[src/rtl/div_pkg.sv]
`default_nettype none
// ============================================================
// Module : div_pkg
// Shared ALU codes, iteration count and FSM state encoding for the divider.
// Rev    : 1.0
// ============================================================
package div_pkg;

  localparam int ITER = 32;
  localparam int FN_W = 6;

  localparam logic [5:0] FN_NOP  = 6'b000000;
  localparam logic [5:0] FN_ADDU = 6'b011001;
  localparam logic [5:0] FN_SUBU = 6'b011011;

  typedef enum logic [2:0] {
    S_IDLE  = 3'd0,
    S_INIT  = 3'd1,
    S_SUB   = 3'd2,
    S_SHIFT = 3'd3,
    S_FIX   = 3'd4,
    S_DONE  = 3'd5,
    S_DZ    = 3'd6
  } state_t;

endpackage
`default_nettype wire

[src/rtl/div_iter_counter.sv]
`default_nettype none
// ============================================================
// Module : div_iter_counter
// Saturating iteration counter 0..ITER; done flags the final count.
// Rev    : 1.0
// ============================================================
module div_iter_counter import div_pkg::*; #(
  parameter int ITER = div_pkg::ITER
) (
  input  logic clk,
  input  logic clr,
  input  logic inc,
  output logic done
);

  localparam int CW = $clog2(ITER + 1);

  logic [CW-1:0] r_count;

  assign done = (r_count == CW'(ITER));

  always_ff @(posedge clk) begin
    if (clr) begin
      r_count <= '0;
    end else if (inc && !done) begin
      r_count <= r_count + CW'(1);
    end
  end

endmodule
`default_nettype wire

[src/rtl/div_control.sv]
`default_nettype none
// ============================================================
// Module : div_control
// Restoring-divider sequencer (INIT, 32 x SUB/SHIFT, FIX, DONE).
// Optional divide-by-zero trap when DIV_ZERO_CHECK_EN is defined.
// Rev    : 1.0
// ============================================================
module div_control import div_pkg::*; #(
  parameter int ITER = div_pkg::ITER,
  parameter int FN_W = div_pkg::FN_W
) (
  input  logic            clk,
  input  logic            Reset,
  input  logic            Run,
  input  logic            Rem_sign,
  input  logic            Div_zero,
  output logic            W_ctrl,
  output logic [FN_W-1:0] ALU_ctrl,
  output logic            HI_W,
  output logic            SLL_ctrl,
  output logic            Q_bit,
  output logic            SRH_ctrl,
  output logic            Ready,
  output logic            Dz_err
);

  state_t r_state;
  logic   r_neg;
  logic   w_cnt_clr;
  logic   w_cnt_inc;
  logic   w_cnt_done;
  logic   w_keep;

  // The counter advances on the SUB->SHIFT edge, so SHIFT already sees the updated count.
  assign w_cnt_clr = Reset || (r_state == S_IDLE);
  assign w_cnt_inc = (r_state == S_SUB);

  div_iter_counter #(
    .ITER (ITER)
  ) u_iter_counter (
    .clk  (clk),
    .clr  (w_cnt_clr),
    .inc  (w_cnt_inc),
    .done (w_cnt_done)
  );

  assign w_keep   = (r_state == S_SHIFT) && !r_neg;
  assign HI_W     = w_keep;
  assign Q_bit    = w_keep;

`ifndef DIV_ZERO_CHECK_EN
  logic w_unused_div_zero;
  assign w_unused_div_zero = Div_zero;
  assign Dz_err            = 1'b0;
`endif

  always_ff @(posedge clk) begin
    if (Reset) begin
      r_state  <= S_IDLE;
      r_neg    <= 1'b0;
      W_ctrl   <= 1'b1;
      ALU_ctrl <= FN_W'(FN_NOP);
      SLL_ctrl <= 1'b0;
      SRH_ctrl <= 1'b0;
      Ready    <= 1'b0;
`ifdef DIV_ZERO_CHECK_EN
      Dz_err   <= 1'b0;
`endif
    end else begin
      W_ctrl   <= 1'b0;
      ALU_ctrl <= FN_W'(FN_NOP);
      SLL_ctrl <= 1'b0;
      SRH_ctrl <= 1'b0;
      case (r_state)
        S_IDLE: begin
          if (Run) begin
`ifdef DIV_ZERO_CHECK_EN
            if (Div_zero) begin
              r_state <= S_DZ;
            end else begin
              r_state  <= S_INIT;
              SLL_ctrl <= 1'b1;
            end
`else
            r_state  <= S_INIT;
            SLL_ctrl <= 1'b1;
`endif
          end
        end
        S_INIT: begin
          r_state  <= S_SUB;
          ALU_ctrl <= FN_W'(FN_SUBU);
        end
        S_SUB: begin
          r_state  <= S_SHIFT;
          r_neg    <= Rem_sign;
          ALU_ctrl <= FN_W'(FN_SUBU);
          SLL_ctrl <= 1'b1;
        end
        S_SHIFT: begin
          if (w_cnt_done) begin
            r_state  <= S_FIX;
            SRH_ctrl <= 1'b1;
          end else begin
            r_state  <= S_SUB;
            ALU_ctrl <= FN_W'(FN_SUBU);
          end
        end
        S_FIX: begin
          r_state <= S_DONE;
          Ready   <= 1'b1;
        end
        S_DONE: begin
          Ready <= 1'b1;
        end
`ifdef DIV_ZERO_CHECK_EN
        // Flags appear one cycle after entering DZ.
        S_DZ: begin
          Ready  <= 1'b1;
          Dz_err <= 1'b1;
        end
`endif
        default: begin
          r_state <= S_IDLE;
        end
      endcase
    end
  end

endmodule
`default_nettype wire

[config.mk]
export PLATFORM = asap7
export DESIGN_NAME = div_control
export DESIGN_NICKNAME = d
export VERILOG_FILES = /design/src/rtl/div_pkg.sv /design/src/rtl/div_iter_counter.sv /design/src/rtl/div_control.sv
export SDC_FILE = /design/constraint.sdc
export NUM_CORES = 1
export LEC_CHECK = 0
export BUFFER_PORTS_ARGS = -buffer_cell BUFx2_ASAP7_75t_R
export CORE_ASPECT_RATIO = 0.75
export CORE_UTILIZATION = 40
export CORNER = BC
export CTS_CLUSTER_SIZE = 8
export DETAILED_ROUTE_END_ITERATION = 8
export PLACE_DENSITY = 0.6
export SLEW_MARGIN = 20
export SYNTH_ARGS = -nofsm -noshare
export SYNTH_HDL_FRONTEND = slang
export SYNTH_SLANG_ARGS = --single-unit
[constraint.sdc]
# times in ps, capacitances in fF
create_clock -name clk -period 180 [get_ports clk]
set_input_delay 27 -clock clk [delete_from_list [all_inputs] [get_ports clk]]
set_output_delay 27 -clock clk [all_outputs]
set_load 1 [all_outputs]
# Yosys cells after proc, flatten, opt, wreduce, memory -nomap -nowiden
# Cells that the tools add are included.
# op_classes
bitwise,2
n_eq_ne,7
n_mux,9
reduce_logical,10
n_addsub,1
# ops
operator,count
3-bit case mux with 6 select lines,1
5-bit case mux with 2 select lines,1
6-bit by 1-bit adder with 6-bit output (second input constant),1
3-bit by 2-bit == test with 1-bit output (second input constant),2
3-bit == test (second input constant),2
6-bit == test (second input constant),1
3-bit two-way mux,2
2-bit OR reduction,3
5-bit two-way mux,1
3-bit by 1-bit == test with 1-bit output (second input constant),1
3-bit logical NOT,1
1-bit two-way mux,3
1-bit logical AND,2
1-bit logical NOT,2
2-bit != test (second input constant),1
1-bit inverter,2
1-bit case mux with 2 select lines,1
2-bit AND reduction,1
1-bit logical OR,1
# word_totals
reg_bits,20
in_bits,5
output_inout_bits,13

# Logic depth before layout (Yosys ltp)
# Gate-level depths: netlist of run 1.
# depth
ltp_word,3
mapped_depth,4

# Cells and area by module
# From an unflattened synthesis of run 1, not the netlist that was laid out.
# hier_totals
cells_unflattened,77
area_unflattened_um2,9.769
# by_module_without_submodules
module,area_per_inst_um2,n_inst,cells_per_inst,seq_area_each_um2
div_control,5.803,1,48,2.624
div_iter_counter,3.966,1,29,1.750

# Least setup slack after synthesis of run 1
# No wires, ideal clock.
# synth_path
kind,reg2reg
from,register u_iter_counter.r_count[0]
to,register u_iter_counter.r_count[4]
required_time_ps,165.0
path_stages_with_launch,5
slack_ps,23.5
t_arrival_ps,141.5
path_buffers,0
path_cell_list,DFFHQNx1 -> OR4x1 -> OR3x2 -> XOR2x2 -> AND2x2
# synth_between
elab_chain_cells,3
elab_cells_between_ends,4
classes_between,1 x add/sub; 1 x eq/ne; 2 x reduce/logical
# synth_lines
item,line,text
start: declaration,div_iter_counter.sv:18,logic [CW-1:0] r_count;
start signal: assignment,div_iter_counter.sv:26,r_count <= r_count + CW'(1);
branches (longest 3 deep; another with 6-bit by 1-bit adder with 6-bit output),--,
# Several ways; the timed one is not identified.
# A chain may end at the register's enable or synchronous reset.

# Worst setup path in the final report of run 1
# layout_path
from,register r_state[0]
to,output port HI_W
# layout_between
elab_chain_cells,2
# layout_lines
item,line,text
start: declaration,div_control.sv:27,state_t r_state;
start signal: assignment,div_control.sv:59,r_state <= S_IDLE;
start signal: assignment,div_control.sv:85,r_state <= S_INIT;
start signal: assignment,div_control.sv:91,r_state <= S_SUB;
3-bit by 2-bit == test with 1-bit output,div_control.sv:47,assign w_keep = (r_state == S_SHIFT) && !r_neg;
1-bit logical AND,div_control.sv:47,
end: declaration,div_control.sv:19,"output logic HI_W,"
# No other way between the ends.

==> results by stage, run 1 <==
Timing:
- After routing, the total negative slack on setup checks comes to 0 ps.
- Headroom to the max-slew limit came out at around 90%.
- Setup slack on the critical path of the routed design comes to ~14 ps.
- Setup repair after global routing left no endpoint under its margin.
- Between clock sinks in the finished design, the worst skew comes to 3.53 ps.
- The max-slew violation count was 0.
- Static timing analysis puts the maximum clock frequency at around 6000 MHz.
- The number of failing hold endpoints at the final stage is 0.
- Setup violations remaining at the end of the flow were counted as 0.
- The worst path uses around 92% of the clock period.
- The minimum clock period is between 150 and 200 ps.
- The slew at the pin closest to its max-slew limit is 37.9 ps.

Clocking:
- TritonCTS built the clock tree.
- Buffers inserted during clock tree synthesis total 3.
- The root buffer cell is BUFx2_ASAP7_75t_R.
- The later pin in the worst-skew pair is clocked with a latency of approximately 33 ps.
- After clock tree synthesis, the clock-pin slew on the worst setup and hold paths is 22 ps.
- The clock net in this run drives a total of 15 sinks.
- CTS built an H-tree with a depth of 1.
- The longest clock path from root to sink contains 2 buffers.

Setup path:
- The kind of end point of the critical path is a primary output.
- The worst endpoint data arrival time is 139 ps.
- The nature of the critical path startpoint is a register.
- In this run the worst path has a maximum fanout of 3.
- By startpoint and endpoint, the worst setup path is classified as register to primary output.
- For the worst setup path, the data required time is 153 ps.

Synth:
- In the synthesized netlist, the number of instances is 73.
- Counting flops and latches in the post-synthesis netlist gives 15.
- Counting distinct cell types in the post-synthesis netlist gives 23.
- In this run the mean area of a mapped cell was between 0.1 and 0.15 um2.
- After synthesis, flip-flops and latches occupy 46.6% of the total area.
- The synthesized netlist occupies a cell area of 9.39 um2.
- For this run, the number of Yosys warnings is 1.

Global routing:
- The wire length of the first global-routing pass is 232 um.
- The pin count of the biggest net entering global routing is 11.
- Across every metal layer, demand over resource in global routing totals under 10%.
- The number of global-route vias before repair is 534.
- Summed over all layers, the global routing overflow is 0.

Floorplanning:
- The floorplan step set the die width to 7.59 um.
- The die footprint is ~47 um2.
- The vertical die dimension is 6.20 um.
- 18 I/O pins were placed.
- Row generation in the floorplan step produced 15 rows.
- Once the floorplan was initialized, standard cells occupied 41.7% of the core.
- The area of the core is ~23 um2.

Detailed routing:
- The count of vias placed by the detailed router is 614.
- The count of TritonRoute iterations in the first routing pass is 2.
- For this block, the initial DRC count from the detailed router was 18.
- After detailed routing, the total wire length is 136 um.
- The detail route stage leaves a number of antenna-violating nets equal to 0.
- After detailed routing, the average wire length per cell comes to 1.14 um.
- In the routed design, unresolved DRC markers number 0.
- Using the TritonRoute via totals, the vias-per-cell ratio works out to 5.16.

Final layout:
- Cells with a size suffix above 1 make up 37.1% of the layout.
- The area growth from synthesis to layout is 23.4%.
- 0 antenna diodes ended up in the layout.
- The finished cells cover 11.6 um2.
- The storage element area is 4.39 um2.
- The footprint of the multi-input gates is 3.94 um2.
- The count of cells in the finished layout, fillers not included, comes to ~120.
- Counting the fill cells in the layout gives around 130.
- In the final design database the tool counted 95 nets.

Place:
- The post-detailed-placement cell area is about 11 um2.
- Buffers placed on the I/O ports in this run total 13.
- Counting tap cells, the placed design contains a total of 113 instances.
- Timing analysis after detailed placement gives a worst setup slack of roughly 26 ps.
- The routability congestion estimate is 0.458.
- The final HPWL from detailed placement is roughly 110 um.

Power and ir drop:
- In this run the static leakage power is 6.99 nW.
- The power density relative to cell area is 22,900 nW/um2.
- The peak supply drop is about 12 mV.
- The design draws 0.265 mW.

Hold path:
- The path class of the lowest-slack min-delay path is input pin to register.

Flow run:
- The number of maximum-capacitance constraint violations is 0.

Outcome:
- The run finished with clean final reports.
-- worst max-delay path, cell delays in order (launching register included) --
cell                  delay [ps]
DFFHQNx1_ASAP7_75t_R          52
NOR2x1_ASAP7_75t_R            22
AND3x1_ASAP7_75t_R            19
BUFx2_ASAP7_75t_R             14
-- state kept, by name (all words and copies together), names as in the netlist --
name / cells
u_iter_counter.r_count: 6
ALU_ctrl: 1
Ready: 1
r_neg: 1
SRH_ctrl: 1
W_ctrl: 1
SLL_ctrl: 1
r_state: 3
-- layer usage --
layer	up-vias	global-route usage, %	wire length, um	share of wire [%]
M7	-	0	0	0
M6	0	0	0	0
M5	0	1.94	5	3.7
M4	10	3.50	17	13
M3	28	5.72	49	36
M2	314	9.72	62	46
M1	262	-	-	-
-- cells in the final DEF (no fill, tap or decap) --
master                count
AOI21x1_ASAP7_75t_R       2
NAND3x1_ASAP7_75t_R       1
OR5x1_ASAP7_75t_R         1
OR3x2_ASAP7_75t_R         1
AND3x2_ASAP7_75t_R        1
OR3x1_ASAP7_75t_R         2
OA21x2_ASAP7_75t_R        1
AND4x1_ASAP7_75t_R        3
NAND2x2_ASAP7_75t_R       1
NAND2x1_ASAP7_75t_R       7
DFFHQNx2_ASAP7_75t_R      1
BUFx12_ASAP7_75t_R        1
AND2x2_ASAP7_75t_R        1
DFFHQNx1_ASAP7_75t_R     14
OAI21x1_ASAP7_75t_R       2
AND3x1_ASAP7_75t_R        7
OA211x2_ASAP7_75t_R       2
XOR2x2_ASAP7_75t_R        1
OR4x1_ASAP7_75t_R         2
INVx1_ASAP7_75t_R        10
TIELOx1_ASAP7_75t_R       3
BUFx3_ASAP7_75t_R         4
NOR2x1_ASAP7_75t_R        2
OR2x2_ASAP7_75t_R         2
BUFx2_ASAP7_75t_R        17
-- path summary, 6_finish.rpt --
check / startpoint / endpoint / slack (ps) / cells past startpoint
worst max-delay path: r_state[0]$_SDFFE_PP0P_ / HI_W / 14 / 3
worst min-delay path: Reset / W_ctrl$_DFF_P_ / 9 / 2
worst max register to register: u_iter_counter.r_count[2]$_SDFFE_PP0P_ / u_iter_counter.r_count[4]$_SDFFE_PP0P_ / 29 / 4
worst min register to register: Ready$_SDFFE_PP0P_ / Ready$_SDFFE_PP0P_ / 37 / 1
-- power breakdown --
part           switching [mW]  internal [mW]  total, mW  leakage [nW]
clock                  0.0412         0.0598      0.101         0.359
combinational          0.0153         0.0146     0.0299          4.14
sequential            0.00321          0.131      0.134          2.48
-- cells by family (layout without fill, tap and decap cells) --
| family | Yosys count | after routing | synth area share (%) |
|---|---|---|---|
| AOI/OAI and AO/OA | 7 | 7 | 8.54 |
| DFF | 15 | 15 | 46.6 |
| other | 1 | 3 | 0.466 |
| xor gates and xnor gates | 1 | 1 | 1.71 |
| and+or+nand+nor | 31 | 31 | 31.7 |
| buffers and inverters | 18 | 32 | 11.0 |
-- final cells by class --
class / count / area share, %
timing repair buffer: 18 / 11.8
tap: 30 / 7.55
multi-input combinational: 39 / 34.0
clock buffer: 4 / 3.90
inverter: 10 / 3.77
sequential: 15 / 37.9
tie: 3 / 1.13
-- what timing repair did --
action                                 CTS  global route
setup buffers                            0             1
hold buffers                             1             0
setup endpoints to repair                2             2
endpoints found under the hold margin    1             0
resized for setup                        1             0
-- through the flow --
| stage | util, % | hold slack (ps) |
|---|---|---|
| after global routing | 51.5 | 8.52 |
| after global placement | 48.7 | 34.4 |
| final | 51.5 | 9.03 |
| after detailed placement | 48.7 | 34.3 |
| after CTS | 51.1 | 8.47 |
| after floorplan | - | 17.8 |
-- synthesized netlist by cell type --
cell type | number | area share (%)
NOR2x1_ASAP7_75t_R | 2 | 1.9
AND2x2_ASAP7_75t_R | 1 | 0.93
INVx1_ASAP7_75t_R | 10 | 4.7
OA21x2_ASAP7_75t_R | 1 | 1.1
OR3x2_ASAP7_75t_R | 1 | 1.1
BUFx2_ASAP7_75t_R | 7 | 5.4
OR5x1_ASAP7_75t_R | 1 | 1.2
OR4x1_ASAP7_75t_R | 2 | 2.2
OAI21x1_ASAP7_75t_R | 2 | 2.5
AND3x2_ASAP7_75t_R | 1 | 1.1
XOR2x2_ASAP7_75t_R | 1 | 1.7
AND4x1_ASAP7_75t_R | 3 | 3.3
AND3x1_ASAP7_75t_R | 7 | 6.5
DFFHQNx1_ASAP7_75t_R | 15 | 47
TIELOx1_ASAP7_75t_R | 1 | 0.47
NAND2x2_ASAP7_75t_R | 1 | 1.6
OR2x2_ASAP7_75t_R | 2 | 1.9
BUFx3_ASAP7_75t_R | 1 | 0.93
OR3x1_ASAP7_75t_R | 2 | 1.9
NAND2x1_ASAP7_75t_R | 7 | 6.5
NAND3x1_ASAP7_75t_R | 1 | 1.7
AOI21x1_ASAP7_75t_R | 2 | 2.5
OA211x2_ASAP7_75t_R | 2 | 2.5
(Power assumes the default switching activity.)
==> inputs of run 2 (changes only) <==
--- a/config.mk
+++ b/config.mk
@@ -12,6 +12,7 @@
 export CTS_CLUSTER_SIZE = 8
 export DETAILED_ROUTE_END_ITERATION = 8
 export PLACE_DENSITY = 0.6
+export RECOVER_POWER = 100
 export SLEW_MARGIN = 20
 export SYNTH_ARGS = -nofsm -noshare
 export SYNTH_HDL_FRONTEND = slang
==> run 2 against run 1 <==
Compared with the run above: combinational power decreased by 1%; design area decreased by 0.88%; die area unchanged; wire length unchanged; sequential power about the same; via count decreased by 2.0%; setup slack improved by 4.2 ps; first-iteration DRC count decreased by 11%; clock skew decreased by 0.63 ps; clock power about the same; core utilization decreased by 0.45 points; non-clock buffer count unchanged; critical path type unchanged; largest cell class unchanged; largest power group unchanged.
==> results by stage, run 2 (synthesis gave the netlist of run 1 again) <==
Outcome:
- The run finished with clean final reports.

Detailed routing:
- The post-detailed-route wirelength per cell was 1.14 um (unchanged).
- The sum of routed wire length over all layers came to 136 um (unchanged).
- The count of TritonRoute iterations in the first routing pass was 3 (+1).
- The DRC violation count after routing was 0 (unchanged).
- The DRC violation total after the first TritonRoute iteration was 16 (-2).
- The number of nets still failing antenna checks after routing is 0 (unchanged).
- The via density per instance is 5.06 (-2.0%).
- The count of vias placed by the detailed router is 602 (-2.0%).

Hold path:
- The worst hold path begins at Reset.
- The worst hold path terminates at W_ctrl$_DFF_P_.
- The min-delay analysis places its worst path in the category input pin to register.
- The depth of the worst hold-timing path is 2 (unchanged).

Timing:
- The normalized max-slew margin is 88.1% (about the same).
- The minimum clock period is 162 ps (-4.18 ps).
- The final-layout worst hold slack was 9.43 ps (+0.408 ps).
- The slew at the pin closest to its max-slew limit is 38.2 ps (+0.244 ps).
- The total of endpoints with negative setup slack in the final report is 0 (unchanged).
- The highest achievable clock rate is 6180 MHz (+2.6%).
- Setup repair after global routing left no endpoint under its margin.
- The final-layout setup total negative slack is 0 ps (unchanged).
- The final critical-path share of the clock period is 89.9% (-2.3 points).
- The worst clock skew is 2.90 ps (-0.629 ps).
- The number of failing hold endpoints at the final stage came to 0 (unchanged).
- The max-slew violation count came to 0 (unchanged).

Final layout:
- In the final layout, the registers with the most flip-flops are u_iter_counter.r_count (6), r_state (3).
- The number of nets at the end of the flow was 95 (unchanged).
- Leaving out fill and tap cells, the most frequent cell in the layout is BUFx2_ASAP7_75t_R.
- The area growth from synthesis to layout is 22.4%.
- The largest register by flop count is u_iter_counter.r_count.
- Leaving out fill and tap cells, the most frequent cells in the layout are BUFx2_ASAP7_75t_R, DFFHQNx1_ASAP7_75t_R, INVx1_ASAP7_75t_R, NAND2x1_ASAP7_75t_R, AND3x1_ASAP7_75t_R.
- The number of flip-flops in the largest register came to 6 (unchanged).
- The number of antenna diodes is 0 (unchanged).
- The fraction of layout instances using a drive strength above 1 is 34.8% (-2.2 points).

Clocking:
- The H-tree depth reported by CTS came to 1 (unchanged).
- The TritonCTS sink count is 15 (unchanged).
- The root buffer cell is BUFx2_ASAP7_75t_R.
- The worst-skew pair later-pin latency is 32 ps (about the same).
- The clock transition at the registers of the reported paths is 21 ps (about the same).
- TritonCTS built the clock tree.
- The total CTS buffers is 3 (unchanged).
- The largest buffer count on any clock path is 2 (unchanged).

Setup path:
- The worst register-to-register path ends at u_iter_counter.r_count[4]$_SDFFE_PP0P_.
- The worst endpoint data arrival time is 135 ps (-4 ps).
- For this design, the slowest cell found on the critical path is DFFHQNx1_ASAP7_75t_R.
- The cell class contributing the biggest share of worst-path delay is flip-flops.
- The kind of end point of the critical path is a primary output.
- In this run the critical register-to-register path is launched from u_iter_counter.r_count[2]$_SDFFE_PP0P_.
- The signal on the critical path passes through NOR2x1 > AND3x1 > BUFx2.
- The nature of the critical path startpoint is a register.
- The setup slack of the worst register-to-register path is 27 ps (-2 ps).
- The worst-case reg-to-reg path depth came to 4 (unchanged).
- The number of buffer and inverter stages on the critical path is 1 (unchanged).
- The largest stage delay on the critical path was 48 ps (-4 ps).
- The highest fanout seen on the critical path was 3 (unchanged).
- By startpoint and endpoint, the worst setup path is classified as register to primary output.
- The required arrival time at the worst endpoint is 153 ps (about the same).

Power and ir drop:
- The power density relative to cell area is 23,000 nW/um2 (+0.49%).
- The standby leakage power came to 6.78 nW (-2.9%).
- The peak supply drop is 12.3 mV (+0.41%).

Flow run:
- The number of maximum-capacitance constraint violations is 0 (unchanged).

Place:
- The count of port buffers added during placement is 13 (unchanged).
- The final HPWL from detailed placement is 106 um (unchanged).
- The routability congestion estimate is 0.458 (unchanged).

Floorplanning:
- The count of boundary I/O pins is 18 (unchanged).
- The vertical die dimension came to 6.20 um (unchanged).
- The area of the core is 22.5 um2 (unchanged).
- The chip width is 7.59 um (unchanged).
- The starting density of the core is 41.7% (unchanged).
- The die footprint came to 47.1 um2 (unchanged).
- The total number of placement rows is 15 (unchanged).

Global routing:
- The pin count of the biggest net entering global routing is 11 (unchanged).
- The wire length of the first global-routing pass is 232 um (unchanged).
- The global-route usage over all layers is 4.17% (unchanged).
- The number of global-route vias before repair is 534 (unchanged).
- The remaining global-route overflow is 0 (unchanged).
## run 2: changes by cell type in the layout (fill, tap and decap cells not counted)
| cell | delta |
|---|---|
| BUFx3_ASAP7_75t_R | -2 |
| NAND2x2_ASAP7_75t_R | -1 |
| BUFx2_ASAP7_75t_R | +2 |
| OR3x2_ASAP7_75t_R | -1 |
| NAND2x1_ASAP7_75t_R | +1 |
| OR3x1_ASAP7_75t_R | +1 |
## run 2: metrics by stage
| stage | std cells | total power, mW | util [%] | worst slack, ps | cell area, um2 |
|---|---|---|---|---|---|
| finish | 119 | 0.264 | 51.0 | 18.2 | 11.5 |
| detailed placement | 113 | 0.167 | 48.7 | 25.8 | 11.0 |
| floorplan | 75 | 0.162 | - | 23.5 | 9.48 |
| global route | 119 | 0.271 | 51.0 | 13.1 | 11.5 |
| CTS | 118 | 0.265 | 51.1 | 3.41 | 11.5 |
| global placement | 113 | 0.167 | 48.7 | 26.0 | 11.0 |
## run 2: power breakdown
group | internal [mW] | switching [mW]
clock | 0.0598 | 0.0407
combinational | 0.0142 | 0.0154
sequential | 0.131 | 0.00297
total | 0.205 | 0.0590
## run 2: timing repair
item	4_1_cts	5_1_grt
resized for setup	1	0
endpoints found under the setup margin	2	2
hold buffers	1	0
setup buffers	0	1
hold endpoints to repair	1	0
gates cloned	0	0
## run 2: area by class of cell
class,count,area [um2]
clock buffers,4,0.452
multi-input cells,39,3.86
fillers,126,11.0
flip-flops and latches,15,4.39
well taps,30,0.875
repair buffers,18,1.34
inverters,10,0.437
tie cells,3,0.131
## run 2: how the worst max path moves through the flow
| stage | start | end | depth (start not counted) |
|---|---|---|---|
| 2_1_floorplan | u_iter_counter.r_count[0]$_SDFFE_PP0P_ | u_iter_counter.r_count[4]$_SDFFE_PP0P_ | 4 |
| 3_3_place_gp | u_iter_counter.r_count[2]$_SDFFE_PP0P_ | u_iter_counter.r_count[4]$_SDFFE_PP0P_ | 4 |
| 3_5_place_dp | u_iter_counter.r_count[2]$_SDFFE_PP0P_ | u_iter_counter.r_count[4]$_SDFFE_PP0P_ | 4 |
| 4_1_cts | r_state[1]$_SDFFE_PP0P_ | HI_W | 3 |
| 5_1_grt | r_state[0]$_SDFFE_PP0P_ | Q_bit | 3 |
| 6_report | r_state[0]$_SDFFE_PP0P_ | HI_W | 3 |
## run 2: layer usage
layer,global-route usage (%),part of all wire (%),routed length (um),up-vias
M4,3.50,12,16,9
M6,0,0,0,0
M3,5.72,36,49,28
M5,1.94,3.7,5,0
M1,-,-,-,262
M7,0,0,0,-
M2,9.72,47,64,303
